### src/rtl/mips_pipe_pkg.sv
// Shared types and constants for the MIPS pipeline MEM stage: FSM encodings,
// widths and the MEM/WB register payload with its bubble value.
package mips_pipe_pkg;

  localparam int unsigned WORD_W     = 32;
  localparam int unsigned REG_ADDR_W = 5;

  localparam logic [0:0] StIdle   = 1'b0;
  localparam logic [0:0] StAccess = 1'b1;

  typedef struct packed {
    logic [WORD_W-1:0]     read_data;
    logic [WORD_W-1:0]     alu_result;
    logic [REG_ADDR_W-1:0] reg_dest;
    logic                  mem_to_reg;
    logic                  reg_write;
  } memwb_t;

  // A bubble retires nothing: no register write, no memory-to-register select.
  localparam memwb_t MemwbBubble = '0;

  function automatic memwb_t memwb_pack(input logic [WORD_W-1:0]     read_data,
                                        input logic [WORD_W-1:0]     alu_result,
                                        input logic [REG_ADDR_W-1:0] reg_dest,
                                        input logic                  mem_to_reg,
                                        input logic                  reg_write);
    memwb_t r;
    r.read_data  = read_data;
    r.alu_result = alu_result;
    r.reg_dest   = reg_dest;
    r.mem_to_reg = mem_to_reg;
    r.reg_write  = reg_write;
    return r;
  endfunction

endpackage

### src/rtl/mem_access_stage_if.sv
// Data-memory req/ack bus between the MEM stage (master) and the data memory
// (slave). A request is held stable until ack.
interface mem_access_stage_if #(
  parameter int unsigned ADDR_W = 32
) ();
  import mips_pipe_pkg::*;

  logic              dmem_req;
  logic              dmem_we;
  logic [ADDR_W-1:0] dmem_addr;
  logic [WORD_W-1:0] dmem_wdata;
  logic [WORD_W-1:0] dmem_rdata;
  logic              dmem_ack;

  modport master (
    output dmem_req,
    output dmem_we,
    output dmem_addr,
    output dmem_wdata,
    input  dmem_rdata,
    input  dmem_ack
  );

  modport slave (
    input  dmem_req,
    input  dmem_we,
    input  dmem_addr,
    input  dmem_wdata,
    output dmem_rdata,
    output dmem_ack
  );

endinterface

### src/rtl/memwb_reg.sv
// MEM/WB pipeline register: loads the next payload every clock, or a bubble
// when the stage has nothing to retire.
module memwb_reg
  import mips_pipe_pkg::*;
(
  input  logic   clk,
  input  logic   rst,
  input  logic   bubble,
  input  memwb_t d,
  output memwb_t q
);

  always_ff @(posedge clk or negedge rst) begin
    if (!rst) begin
      q <= MemwbBubble;
    end else if (bubble) begin
      q <= MemwbBubble;
    end else begin
      q <= d;
    end
  end

endmodule

### src/rtl/mem_access_stage.sv
// MEM pipeline stage: branch resolution, req/ack data-memory access with
// timeout abort, and the MEM/WB register. Optional MEM_ALIGN_CHECK_EN rejects
// word accesses whose address low bits are non-zero.
module mem_access_stage
  import mips_pipe_pkg::*;
#(
  parameter int unsigned TIMEOUT_CYCLES = 16,
  parameter int unsigned ADDR_W         = 32
) (
  input  logic                  clk,
  input  logic                  rst,

  input  logic                  in_valid,
  input  logic                  EXtoMEM_zero,
  input  logic [WORD_W-1:0]     EXtoMEM_ALUresult,
  input  logic [WORD_W-1:0]     EXtoMEM_WriteData,
  input  logic [WORD_W-1:0]     EXtoMEM_Branch_Addr,
  input  logic [REG_ADDR_W-1:0] EXtoMEM_RegDest,
  input  logic                  MEM_Branch,
  input  logic                  MEM_MemRead,
  input  logic                  MEM_MemWrite,
  input  logic                  MEM_MemtoReg,
  input  logic                  MEM_RegWrite,

  mem_access_stage_if.master    dmem,

  output logic                  mem_stall,
  output logic                  PCSrc,
  output logic [WORD_W-1:0]     branch_target,
  output logic                  mem_err,

  output logic [WORD_W-1:0]     MEMtoWB_ReadData,
  output logic [WORD_W-1:0]     MEMtoWB_ALUresult,
  output logic [REG_ADDR_W-1:0] MEMtoWB_RegDest,
  output logic                  WB_MemtoReg,
  output logic                  WB_RegWrite
);

  localparam int unsigned       CntW   = $clog2(TIMEOUT_CYCLES) + 1;
  localparam logic [CntW-1:0]   CntMax = CntW'(TIMEOUT_CYCLES - 1);

  logic [0:0]        state_q, state_d;
  logic [CntW-1:0]   cnt_q, cnt_d;
  logic              req_q, req_d;
  logic              we_q, we_d;
  logic [ADDR_W-1:0] addr_q, addr_d;
  logic [WORD_W-1:0] wdata_q, wdata_d;
  logic              err_q, err_d;

  logic              access;
  logic              misaligned;
  logic              wb_bubble;
  memwb_t            wb_d, wb_q;

  assign access = in_valid & (MEM_MemRead | MEM_MemWrite);

`ifdef MEM_ALIGN_CHECK_EN
  assign misaligned = access & (|EXtoMEM_ALUresult[1:0]);
`else
  assign misaligned = 1'b0;
`endif

  always_comb begin
    state_d   = state_q;
    cnt_d     = cnt_q;
    req_d     = req_q;
    we_d      = we_q;
    addr_d    = addr_q;
    wdata_d   = wdata_q;
    err_d     = err_q;
    wb_bubble = 1'b0;
    mem_stall = 1'b0;
    wb_d      = memwb_pack('0, EXtoMEM_ALUresult, EXtoMEM_RegDest,
                           in_valid & MEM_MemtoReg, in_valid & MEM_RegWrite);

    unique case (state_q)
      StIdle: begin
        if (misaligned) begin
          err_d     = 1'b1;
          wb_bubble = 1'b1;
        end else if (access) begin
          mem_stall = 1'b1;
          req_d     = 1'b1;
          we_d      = MEM_MemWrite;
          addr_d    = EXtoMEM_ALUresult[ADDR_W-1:0];
          wdata_d   = EXtoMEM_WriteData;
          cnt_d     = '0;
          state_d   = StAccess;
          wb_bubble = 1'b1;
        end
      end
      StAccess: begin
        // Request is always high here, so ack needs no further qualification.
        if (dmem.dmem_ack) begin
          req_d   = 1'b0;
          state_d = StIdle;
          if (!MEM_MemWrite) begin
            wb_d.read_data = dmem.dmem_rdata;
          end
        end else if (cnt_q == CntMax) begin
          req_d     = 1'b0;
          err_d     = 1'b1;
          wb_bubble = 1'b1;
          state_d   = StIdle;
        end else begin
          mem_stall = 1'b1;
          cnt_d     = cnt_q + CntW'(1);
          wb_bubble = 1'b1;
        end
      end
      default: begin
        state_d = StIdle;
      end
    endcase
  end

  always_ff @(posedge clk or negedge rst) begin
    if (!rst) begin
      state_q <= StIdle;
      cnt_q   <= '0;
      req_q   <= 1'b0;
      we_q    <= 1'b0;
      addr_q  <= '0;
      wdata_q <= '0;
      err_q   <= 1'b0;
    end else begin
      state_q <= state_d;
      cnt_q   <= cnt_d;
      req_q   <= req_d;
      we_q    <= we_d;
      addr_q  <= addr_d;
      wdata_q <= wdata_d;
      err_q   <= err_d;
    end
  end

  memwb_reg u_memwb_reg (
    .clk    (clk),
    .rst    (rst),
    .bubble (wb_bubble),
    .d      (wb_d),
    .q      (wb_q)
  );

  // Branches resolve only while no memory access is outstanding.
  assign PCSrc         = (state_q == StIdle) & in_valid & MEM_Branch & EXtoMEM_zero;
  assign branch_target = EXtoMEM_Branch_Addr;
  assign mem_err       = err_q;

  assign dmem.dmem_req   = req_q;
  assign dmem.dmem_we    = we_q;
  assign dmem.dmem_addr  = addr_q;
  assign dmem.dmem_wdata = wdata_q;

  assign MEMtoWB_ReadData  = wb_q.read_data;
  assign MEMtoWB_ALUresult = wb_q.alu_result;
  assign MEMtoWB_RegDest   = wb_q.reg_dest;
  assign WB_MemtoReg       = wb_q.mem_to_reg;
  assign WB_RegWrite       = wb_q.reg_write;

endmodule

### src/flat_wrapper.sv
// flat-port wrapper written by rule: the top's interface ports become plain ports
module mem_access_stage_flat import mips_pipe_pkg::*;
#(
  parameter int unsigned TIMEOUT_CYCLES = 16,
  parameter int unsigned ADDR_W         = 32
)
  (clk, rst, in_valid, EXtoMEM_zero, EXtoMEM_ALUresult, EXtoMEM_WriteData, EXtoMEM_Branch_Addr, EXtoMEM_RegDest, MEM_Branch, MEM_MemRead, MEM_MemWrite, MEM_MemtoReg, MEM_RegWrite, mem_stall, PCSrc, branch_target, mem_err, MEMtoWB_ReadData, MEMtoWB_ALUresult, MEMtoWB_RegDest, WB_MemtoReg, WB_RegWrite, dmem_dmem_req, dmem_dmem_we, dmem_dmem_addr, dmem_dmem_wdata, dmem_dmem_rdata, dmem_dmem_ack);
  mem_access_stage_if #(.ADDR_W(ADDR_W)) dmem_i ();
  input  logic clk;
  input  logic rst;
  input  logic in_valid;
  input  logic EXtoMEM_zero;
  input  logic [WORD_W-1:0] EXtoMEM_ALUresult;
  input  logic [WORD_W-1:0] EXtoMEM_WriteData;
  input  logic [WORD_W-1:0] EXtoMEM_Branch_Addr;
  input  logic [REG_ADDR_W-1:0] EXtoMEM_RegDest;
  input  logic MEM_Branch;
  input  logic MEM_MemRead;
  input  logic MEM_MemWrite;
  input  logic MEM_MemtoReg;
  input  logic MEM_RegWrite;
  output logic mem_stall;
  output logic PCSrc;
  output logic [WORD_W-1:0] branch_target;
  output logic mem_err;
  output logic [WORD_W-1:0] MEMtoWB_ReadData;
  output logic [WORD_W-1:0] MEMtoWB_ALUresult;
  output logic [REG_ADDR_W-1:0] MEMtoWB_RegDest;
  output logic WB_MemtoReg;
  output logic WB_RegWrite;
  output wire logic [$bits(dmem_i.dmem_req)-1:0] dmem_dmem_req;
  output wire logic [$bits(dmem_i.dmem_we)-1:0] dmem_dmem_we;
  output wire logic [$bits(dmem_i.dmem_addr)-1:0] dmem_dmem_addr;
  output wire logic [$bits(dmem_i.dmem_wdata)-1:0] dmem_dmem_wdata;
  input wire logic [$bits(dmem_i.dmem_rdata)-1:0] dmem_dmem_rdata;
  input wire logic [$bits(dmem_i.dmem_ack)-1:0] dmem_dmem_ack;
  assign dmem_dmem_req = dmem_i.dmem_req;
  assign dmem_dmem_we = dmem_i.dmem_we;
  assign dmem_dmem_addr = dmem_i.dmem_addr;
  assign dmem_dmem_wdata = dmem_i.dmem_wdata;
  assign dmem_i.dmem_rdata = dmem_dmem_rdata;
  assign dmem_i.dmem_ack = dmem_dmem_ack;
  mem_access_stage #(.TIMEOUT_CYCLES(TIMEOUT_CYCLES), .ADDR_W(ADDR_W)) u_core (.clk(clk), .rst(rst), .in_valid(in_valid), .EXtoMEM_zero(EXtoMEM_zero), .EXtoMEM_ALUresult(EXtoMEM_ALUresult), .EXtoMEM_WriteData(EXtoMEM_WriteData), .EXtoMEM_Branch_Addr(EXtoMEM_Branch_Addr), .EXtoMEM_RegDest(EXtoMEM_RegDest), .MEM_Branch(MEM_Branch), .MEM_MemRead(MEM_MemRead), .MEM_MemWrite(MEM_MemWrite), .MEM_MemtoReg(MEM_MemtoReg), .MEM_RegWrite(MEM_RegWrite), .dmem(dmem_i), .mem_stall(mem_stall), .PCSrc(PCSrc), .branch_target(branch_target), .mem_err(mem_err), .MEMtoWB_ReadData(MEMtoWB_ReadData), .MEMtoWB_ALUresult(MEMtoWB_ALUresult), .MEMtoWB_RegDest(MEMtoWB_RegDest), .WB_MemtoReg(WB_MemtoReg), .WB_RegWrite(WB_RegWrite));
endmodule
### config.mk
export PLATFORM = asap7
export DESIGN_NAME = mem_access_stage_flat
export DESIGN_NICKNAME = d
export VERILOG_FILES = /design/src/rtl/mips_pipe_pkg.sv /design/src/rtl/mem_access_stage_if.sv /design/src/rtl/memwb_reg.sv /design/src/rtl/mem_access_stage.sv /design/src/flat_wrapper.sv
export SDC_FILE = /design/constraint.sdc
export NUM_CORES = 1
export LEC_CHECK = 0
export ABC_AREA = 1
export CAP_MARGIN = 15
export CORE_MARGIN = 1.5
export CORE_UTILIZATION = 56
export CORNER = TC
export DETAILED_ROUTE_END_ITERATION = 7
export DONT_BUFFER_PORTS = 1
export MAX_ROUTING_LAYER = M5
export PLACE_DENSITY = 0.84
export SKIP_LAST_GASP = 1
export SLEW_MARGIN = 20
export SYNTH_ARGS = -nofsm -noshare
export SYNTH_HDL_FRONTEND = slang
export SYNTH_SLANG_ARGS = --single-unit
### constraint.sdc
# times in ps, capacitances in fF
create_clock -name clk -period 290 [get_ports clk]
set_input_delay 14.5 -clock clk [delete_from_list [all_inputs] [get_ports clk]]
set_output_delay 14.5 -clock clk [all_outputs]
set_load 2 [all_outputs]
==> impl_summary.log, run 1 <==
INFO  metric fraction_of_synthesized_cell_area_in_xor_and_xnor_cells = 0
INFO  metric drtAntennaViolNets = 0
INFO  metric core_area = 155.6 um^2
INFO  metric design.final.nets = 1224
INFO  metric grt_pass1_wl = 3.092 mm
INFO  metric drt_drc_violations_left = 0
INFO  metric cts_buffer_depth = 2
INFO  metric routed_via_density = 6.255
INFO  metric worst-setup-path-type = reg -> reg
INFO  metric post_synth_main_area_contributors = DFFASRHQNx1 (62%), INVx1 (7.4%), NOR2x1 (7.1%)
INFO  metric clock_root_buffer = BUFx4
INFO  metric critPathLaunchType = register
INFO  metric r2r_cells = 7
INFO  metric via_count = 7406
INFO  metric die_h = 15.58 um
INFO  metric max_slew_margin = -0.2461
INFO  metric grt_start_max_net_pins = 145
INFO  metric wl_m3 = 1.349 mm
INFO  metric syn2layout_area_growth = 42.35%
INFO  metric worst_margin_slew = 398.7 ps
INFO  metric flip_flop_and_latch_count_after_synthesis = 144
INFO  metric detailedRoute.firstPassIterationCount = 4
INFO  metric timing_hold_violations_final = 67
INFO  metric ir_worst_vdd = 0.004756 V
INFO  metric synth_comb_area_leader = simple AND/OR/NAND/NOR gates
INFO  metric post_synth_inst_count = 598
INFO  metric synth_flop_cell = DFFASRHQNx1
INFO  metric path_clk_slew = 15 ps
INFO  metric drt_iter0_markers = 227
INFO  metric period_needed = 299.0 ps
INFO  metric fraction_of_the_mapped_netlist_area_in_adder_cells = 0
INFO  metric worst_clock_skew = 5.160 ps
INFO  metric worstPathMaxFanout = 62
INFO  metric period_share = 1.031
INFO  metric cell_accounting_for_the_most_synthesized_area = DFFASRHQNx1
INFO  metric syn-mean-instance-area = 0.1483 um^2
INFO  metric io-pin-count = 315
INFO  metric route.m4.wl = 308 um
INFO  metric hold_path.class = in -> reg
INFO  metric violations = negative hold slack, max-slew violations, negative setup slack
INFO  metric routed_wire_length_per_instance = 2.157 um
INFO  metric synthMostInstantiatedCell = INVx1
INFO  metric grt.total_usage = 0.1311
INFO  metric synth_compound_area_frac = 0.08483
INFO  metric maxcap_viol_count = 0
INFO  metric ctsHtreeMaxLevel = 4
INFO  metric postSynth.asyncResetShare = 1.000
INFO  metric synth_largest_type_area_fraction = 0.6155
INFO  metric yosysUniqueCellTypes = 22
INFO  metric placement.io_buffers = 0
INFO  metric antennaDiodeCount = 0
INFO  metric routedLengthm2 = 659 um
INFO  metric timing.critical_path.required = 354 ps
INFO  metric cts_num_sinks = 144
INFO  metric max_freq = 3345 MHz
INFO  metric finalWeightedCongestion = 0.6366
INFO  metric detailedPlace.worstSlack = 43.51 ps
INFO  metric netlist_top_cells_count = INVx1 (150), DFFASRHQNx1 (144), NOR2x1 (72), AO21x1 (67), BUFx2 (40)
INFO  metric initial_utilization = 0.5700
INFO  metric run_status = finished, violations left
INFO  metric timing.final.max_slew_violations = 63
INFO  metric cts-buffers-inserted = 17
INFO  metric first_global_vias = 5944
INFO  metric dp.final_hpwl = 1.413 mm
INFO  metric post_synthesis_instance_area = 88.69 um^2
INFO  metric pwr_density_cell = 12810 mW/mm^2
INFO  metric clock_network_latency_to_the_later_pin_of_the_worst_skew_pair = 83 ps
INFO  metric timing.setup.tns = -40.59 ps
INFO  metric arrival = 363 ps
INFO  metric post-layout-total-power = 1.617 mW
INFO  metric die_area = 242.9 um^2
INFO  metric fillerInstances = 496
INFO  metric die_w = 15.58 um
INFO  metric power.leakage = 85.02 nW
INFO  metric whs_path_depth = 2
INFO  metric setup-violations-final = 9
INFO  metric cts_tree = done
INFO  metric yosys.area_share.simple = 0.1674
INFO  metric totalWireLength = 2.554 mm
INFO  metric number_of_warnings_issued_by_yosys = 1
INFO  metric fraction_of_layout_instances_using_a_drive_strength_above_1 = 0.4158
INFO  metric final.setup.worst_slack = -8.973 ps
INFO  metric num_rows = 46
INFO  metric crit_path_capture_type = register
INFO  metric overflow = 0
INFO  metric ys_seq_area_frac = 0.6155
INFO  metric hold_slack = -49.51 ps
==> power breakdown <==
part / internal [mW] / switching, mW / leakage [nW] / total, mW
Clock: 0.329 / 0.229 / 7.33 / 0.558
Sequential: 0.554 / 0.0607 / 23.4 / 0.614
Combinational: 0.206 / 0.240 / 54.3 / 0.445
Total: 1.09 / 0.529 / 85.0 / 1.62
==> worst max-delay path: stages (launching register included) <==
cell,delay (ps)
DFFASRHQNx1,72
NAND2x2,24
NOR2x2,20
BUFx3,24
BUFx10,27
NOR2x1,27
AO21x1,22
BUFx2,19
==> cells by family after synthesis <==
family,count (synthesis)
AOI/OAI and AO/OA,81
buffers and inverters,209
DFF,144
other,1
and+or+nand+nor,163
==> path summary, 6_finish.rpt <==
| path | from | endpoint | slack [ps] |
|---|---|---|---|
| worst max-delay path | u_core.state_q | u_core.dmem.dmem_addr[20] | -9 |
| worst min-delay path | MEM_MemtoReg | u_core.u_memwb_reg.q[1] | -50 |
| worst max register to register | u_core.state_q | u_core.dmem.dmem_addr[20] | -9 |
| worst min register to register | u_core.dmem.dmem_req | u_core.dmem.dmem_req | 63 |
| max in group asynchronous | rst | u_core.u_memwb_reg.q[66] | 162 |
| min in group asynchronous | rst | u_core.dmem.dmem_addr[20] | -18 |
==> metal layers <==
metal,vias to the layer above,share of wire,GRT usage
M1,2539,-,-
M2,3821,0.26,0.1827
M3,795,0.53,0.2120
M4,251,0.12,0.03784
M5,0,0.092,0.06243
M6,0,0,-
M7,-,0,-
==> registers in the layout (all words and copies together) (netlist names) <==
signal and flops:
u_core.cnt_q 5, u_core.dmem.dmem_wdata 32, u_core.state_q 1, u_core.dmem.dmem_addr 32
u_core.u_memwb_reg.q 71, u_core.dmem.dmem_we 1, u_core.dmem.dmem_req 1, u_core.mem_err 1
==> metrics by stage <==
step	cells	utilization	area, um^2
6_report	1184	0.8114	126.2
3_3_place_gp	785	0.6031	93.84
2_1_floorplan	741	-	94.95
4_1_cts	980	0.7150	111.2
5_1_grt	1184	0.8114	126.2
3_5_place_dp	785	0.6031	93.84
==> final cells by class <==
type | instances | area, um^2 | area share
flip-flops and latches | 144 | 54.59 | 0.4324
repair buffers | 379 | 28.59 | 0.2265
multi-input cells | 244 | 22.37 | 0.1772
inverters | 151 | 6.634 | 0.05255
tie cells | 144 | 6.299 | 0.04989
clock buffers | 23 | 4.505 | 0.03569
well taps | 92 | 2.683 | 0.02125
clock inverters | 7 | 0.5832 | 0.004619
==> timing repair <==
| item | 4_1_cts | 5_1_grt |
|---|---|---|
| hold buffers | 164 | 200 |
| pin swaps | 0 | 2 |
| gates cloned | 0 | 1 |
| endpoints found under the setup margin | 1 | 1 |
| endpoints found under the hold margin | 288 | 138 |
| setup buffers | 1 | 3 |
==> cells in the final DEF, fill, tap and decap left out, drive strengths merged <==
cell type	netlist	layout
BUF	58	402
INV	151	158
DFFASRHQN	144	144
TIEHI	1	144
NOR2	74	74
AO21	67	67
AND2	38	38
AND3	35	35
NAND2	10	10
OAI21	8	8
NAND3	5	5
AOI21	5	5
AND4	1	1
AOI22	1	1
Note: power is estimated with default switching activity, not from simulation.
==> inputs of run 2 (changes only) <==
- CORE_MARGIN: 1.5 -> unset
- CORE_UTILIZATION: 56 -> 63
- PLACE_DENSITY: 0.84 -> 0.91
==> impl_summary.log, run 2 (synthesized netlist as in run 1, its figures left out) <==
INFO  metric run_status = finished, violations left
INFO  metric violations = negative hold slack
INFO  metric die_area = 192.2 um^2
INFO  metric hold_path.class = in -> reg
INFO  metric die_h = 13.86 um
INFO  metric cts-buffers-inserted = 17
INFO  metric timing.final.max_slew_violations = 0
INFO  metric final.setup.worst_slack = 3.276 ps
INFO  metric placement.io_buffers = 0
INFO  metric routed_wire_length_per_instance = 2.403 um
INFO  metric grt_pass1_wl = 3.064 mm
INFO  metric fraction_of_layout_instances_using_a_drive_strength_above_1 = 0.4151
INFO  metric drt_drc_violations_left = 0
INFO  metric fillerInstances = 345
INFO  metric via_count = 7762
INFO  metric worst-setup-path-type = reg -> reg
INFO  metric timing_hold_violations_final = 74
INFO  metric place.detailed.instances = 775
INFO  metric core_area = 137.3 um^2
INFO  metric arrival = 352 ps
INFO  metric detailed_place.area = 93.37 um^2
INFO  metric ctsHtreeMaxLevel = 4
INFO  metric timing.critical_path.required = 356 ps
INFO  metric num_rows = 43
INFO  metric overflow = 0
INFO  metric io-pin-count = 315
INFO  metric clock_root_buffer = BUFx4
INFO  metric design.final.nets = 1220
INFO  metric largest-register = u_core.u_memwb_reg.q
INFO  metric drtAntennaViolNets = 0
INFO  metric finish.utilization = 0.9207
INFO  metric period_share = 0.9887
INFO  metric pwr_density_cell = 12850 mW/mm^2
INFO  metric detailedPlace.worstSlack = 34.14 ps
INFO  metric cts_num_sinks = 144
INFO  metric cts_tree = done
INFO  metric timing.setup.tns = 0 ps
INFO  metric worstPathMaxFanout = 22
INFO  metric max_freq = 3488 MHz
INFO  metric grt.total_usage = 0.1668
INFO  metric first_global_vias = 5981
INFO  metric drt_iter0_markers = 249
INFO  metric clock_network_latency_to_the_later_pin_of_the_worst_skew_pair = 85 ps
INFO  metric routed_via_density = 6.606
INFO  metric post-layout-total-power = 1.625 mW
INFO  metric grt_start_max_net_pins = 145
INFO  metric crit_path_capture_type = register
INFO  metric max_slew_margin = 0.2233
INFO  metric detailedRoute.firstPassIterationCount = 4
INFO  metric critPathLaunchType = register
INFO  metric dp.final_hpwl = 1.301 mm
INFO  metric antennaDiodeCount = 0
INFO  metric max_reg_flops = 71
INFO  metric layout_common_cells = BUFx2 (361), INVx1 (149), DFFASRHQNx1 (144), TIEHIx1 (144), NOR2x1 (71)
INFO  metric cts_buffer_depth = 2
INFO  metric worst_clock_skew = 5.860 ps
INFO  metric setup-violations-final = 0
INFO  metric maxcap_viol_count = 0
INFO  metric period_needed = 286.7 ps
INFO  metric finalWeightedCongestion = 0.6977
INFO  metric hold_slack = -51.71 ps
INFO  metric die_w = 13.86 um
INFO  metric final_cells = 1175
INFO  metric syn2layout_area_growth = 42.53%
INFO  metric layout.cells.most_common = BUFx2
INFO  metric totalWireLength = 2.823 mm
INFO  metric ir_worst_vdd = 0.007258 V
INFO  metric path_clk_slew = 17 ps
INFO  metric power.leakage = 85.41 nW
INFO  metric initial_utilization = 0.6460
INFO  metric fin_area = 126.4 um^2
INFO  metric worst_margin_slew = 248.5 ps
[run 2: changes by cell type in the layout (fill, tap and decap cells not counted), sizes merged]
cell	change
BUF	-3
[run 2: path summary, 6_finish.rpt]
check | slack [ps] | cells after the start | from | end
min in group asynchronous | -6 | 4 | rst | u_core.u_memwb_reg.q[61]
max in group asynchronous | 210 | 4 | rst | u_core.dmem.dmem_addr[25]
hold reg to reg | 63 | 1 | u_core.dmem.dmem_req | u_core.dmem.dmem_req
setup reg to reg | 3 | 8 | u_core.state_q | u_core.u_memwb_reg.q[32]
setup / recovery | 3 | 8 | u_core.state_q | u_core.u_memwb_reg.q[32]
hold / removal | -52 | 2 | MEM_RegWrite | u_core.u_memwb_reg.q[0]
[run 2: repair_timing]
action                                  CTS  global route
cloned                                    1             2
endpoints found under the setup margin    1            24
setup buffers                             4             1
endpoints found under the hold margin   288           134
pin swaps                                 2             2
hold buffers                            163           198
[run 2: worst max-delay path: stages (launching register included)]
cell	delay, ps
DFFASRHQNx1	72
NAND2x2	21
NOR2x2	18
BUFx4f	25
BUFx3	26
NOR2x2	13
BUFx3	40
AND2x2	30
BUFx2	18
[run 2: power by group]
group / total (mW) / internal (mW) / leakage [nW] / switching (mW)
registers: 0.620 / 0.553 / 23.4 / 0.0667
clock network: 0.557 / 0.322 / 7.19 / 0.236
logic: 0.447 / 0.200 / 54.8 / 0.248
[run 2: final cells by class]
| class | instances | area (um^2) | share of cell area |
|---|---|---|---|
| clock inverter | 7 | 0.5978 | 0.004729 |
| timing repair buffer | 375 | 28.91 | 0.2287 |
| clock buffer | 24 | 4.447 | 0.03518 |
| tie | 144 | 6.299 | 0.04983 |
| inverter | 151 | 6.634 | 0.05248 |
| sequential | 144 | 54.59 | 0.4318 |
| tap | 86 | 2.508 | 0.01984 |
| multi-input combinational | 244 | 22.42 | 0.1774 |
[run 2: layer usage]
layer	global-route usage	vias to the layer above	wire length, um
M5	0.07213	0	239
M4	0.05273	278	411
M2	0.2355	3936	683
M6	-	0	0
M7	-	-	0
M3	0.2703	1016	1488
M1	-	2532	-
==> inputs of run 3 (changes only) <==
- MAX_ROUTING_LAYER: M5 -> unset
==> impl_summary.log, run 3 (synthesized netlist as in run 1, its figures left out) <==
INFO  metric run_status = finished, violations left
INFO  metric violations = negative hold slack, max-slew violations
INFO  metric io-pin-count = 315
INFO  metric setup-violations-final = 0
INFO  metric worstPathMaxFanout = 68
INFO  metric timing.setup.tns = 0 ps
INFO  metric die_w = 13.86 um
INFO  metric critical_path.endpoint = u_core.dmem.dmem_wdata[18]
INFO  metric detailedRoute.firstPassIterationCount = 4
INFO  metric dp.final_hpwl = 1.308 mm
INFO  metric drt_iter0_markers = 278
INFO  metric routed_wire_length_per_instance = 2.341 um
INFO  metric clock_network_latency_to_the_later_pin_of_the_worst_skew_pair = 84 ps
INFO  metric clock_root_buffer = BUFx4
INFO  metric critPathLaunchType = register
INFO  metric timing.rr.start = u_core.state_q
INFO  metric pwr_density_cell = 13010 mW/mm^2
INFO  metric worst_path_largest_cell_delay = 72 ps
INFO  metric layout.cells.most_common = BUFx2
INFO  metric critical-path-slowest-cell = DFFASRHQNx1
INFO  metric path_clk_slew = 16 ps
INFO  metric placement.io_buffers = 0
INFO  metric core_area = 137.3 um^2
INFO  metric hold_slack = -49.27 ps
INFO  metric worst-setup-path-type = reg -> reg
INFO  metric hold_path.class = in -> reg
INFO  metric antennaDiodeCount = 0
INFO  metric timing_hold_violations_final = 70
INFO  metric num_rows = 43
INFO  metric fillerInstances = 320
INFO  metric worst_r2r_endpoint = u_core.dmem.dmem_wdata[18]
INFO  metric initial_utilization = 0.6460
INFO  metric worstSetupStartpoint = u_core.state_q
INFO  metric ir_worst_vdd = 0.007756 V
INFO  metric layout_common_cells = BUFx2 (360), INVx1 (149), DFFASRHQNx1 (144), TIEHIx1 (144), NOR2x1 (68)
INFO  metric via_count = 7676
INFO  metric max_slew_margin = -0.1149
INFO  metric totalWireLength = 2.751 mm
INFO  metric crit_path_capture_type = register
INFO  metric overflow = 0
INFO  metric arrival = 354 ps
INFO  metric cts_tree = done
INFO  metric finalWeightedCongestion = 0.6249
INFO  metric max_freq = 3460 MHz
INFO  metric grt.total_usage = 0.1271
INFO  metric cts-buffers-inserted = 17
INFO  metric setup.reg_to_reg.worst_slack = 1 ps
INFO  metric first_global_vias = 6076
INFO  metric worst_margin_slew = 356.8 ps
INFO  metric cts_num_sinks = 144
INFO  metric die_h = 13.86 um
INFO  metric largest-register = u_core.u_memwb_reg.q
INFO  metric period_needed = 289.0 ps
INFO  metric drt_drc_violations_left = 0
INFO  metric grt_pass1_wl = 3.074 mm
INFO  metric max_reg_flops = 71
INFO  metric worst_clock_skew = 5.527 ps
INFO  metric grt_start_max_net_pins = 145
INFO  metric design.final.nets = 1220
INFO  metric timing.final.max_slew_violations = 106
INFO  metric post-layout-total-power = 1.646 mW
INFO  metric syn2layout_area_growth = 42.64%
INFO  metric power.leakage = 85.93 nW
INFO  metric routed_via_density = 6.533
INFO  metric cts_buffer_depth = 2
INFO  metric cell_by_cell_listing_of_the_critical_path = NAND2x2 -> NOR2x2 -> BUFx3 -> BUFx12f -> NOR2x2 -> AO21x1 -> BUFx2
INFO  metric drtAntennaViolNets = 0
INFO  metric fraction_of_layout_instances_using_a_drive_strength_above_1 = 0.4178
INFO  metric worst_path_most_repeated_cell = NOR2x2
INFO  metric r2r_cells = 7
INFO  metric maxcap_viol_count = 0
INFO  metric timing.critical_path.required = 355 ps
INFO  metric finish.utilization = 0.9214
INFO  metric rsz_0062_raised_after_global_routing = yes
INFO  metric period_share = 0.9966
INFO  metric ctsHtreeMaxLevel = 4
INFO  metric die_area = 192.2 um^2
## run 3: how the worst min path moves through the flow
stage                       from                        to  slack [ps]  depth (start not counted)
global placement             rst  u_core.u_memwb_reg.q[53]          -4                          0
CTS                 MEM_MemtoReg   u_core.u_memwb_reg.q[1]         -70                          1
floorplan                    rst           u_core.cnt_q[0]          -7                          0
finish              MEM_MemWrite       u_core.dmem.dmem_we         -49                          2
global route        MEM_MemWrite       u_core.dmem.dmem_we         -53                          2
detailed placement           rst  u_core.u_memwb_reg.q[66]          -4                          0
## run 3: critical path: cells and delay by family (launching register included)
kind                   cells  cell delay, ps
AOI/OAI and AO/OA          1              20
buffers and inverters      3              74
DFF                        1              72
and+or+nand+nor            3              62
## run 3: layout make-up
type	instances	area, um^2	share of cell area
Multi-Input combinational cell	244	22.60	0.1786
Tie cell	144	6.299	0.04979
Inverter	151	6.634	0.05244
Timing Repair Buffer	375	28.74	0.2272
Sequential cell	144	54.59	0.4315
Clock inverter	7	0.5686	0.004495
Clock buffer	24	4.578	0.03619
Tap cell	86	2.508	0.01982
## run 3: repair_timing
action / 4_1_cts / 5_1_grt
endpoints found under the setup margin: 1 / 1
hold buffers: 164 / 197
pin swaps: 1 / 2
cloned: 0 / 2
setup buffers: 3 / 3
hold endpoints to repair: 288 / 138
## run 3: power by group
part | internal, mW | switching (mW)
Clock | 0.332 | 0.237
Sequential | 0.554 | 0.0672
Combinational | 0.208 | 0.249
## run 3: through the flow
| stage | hold WS (ps) | area (um^2) | setup slack [ps] | cells |
|---|---|---|---|---|
| floorplan | -6.663 | 94.95 | 75.93 | 741 |
| global placement | -4.459 | 93.37 | 44.90 | 775 |
| detailed placement | -3.990 | 93.37 | 31.81 | 775 |
| CTS | -70.39 | 111.0 | 0.06373 | 973 |
| global route | -53.09 | 126.5 | -4.612 | 1175 |
| finish | -49.27 | 126.5 | 0.9957 | 1175 |
## run 3: per-layer routing
metal,GRT usage,wire [um]
M7,0,1
M3,0.2705,1481
M6,0.001957,2
M2,0.2376,668
M5,0.07021,205
M4,0.04904,391
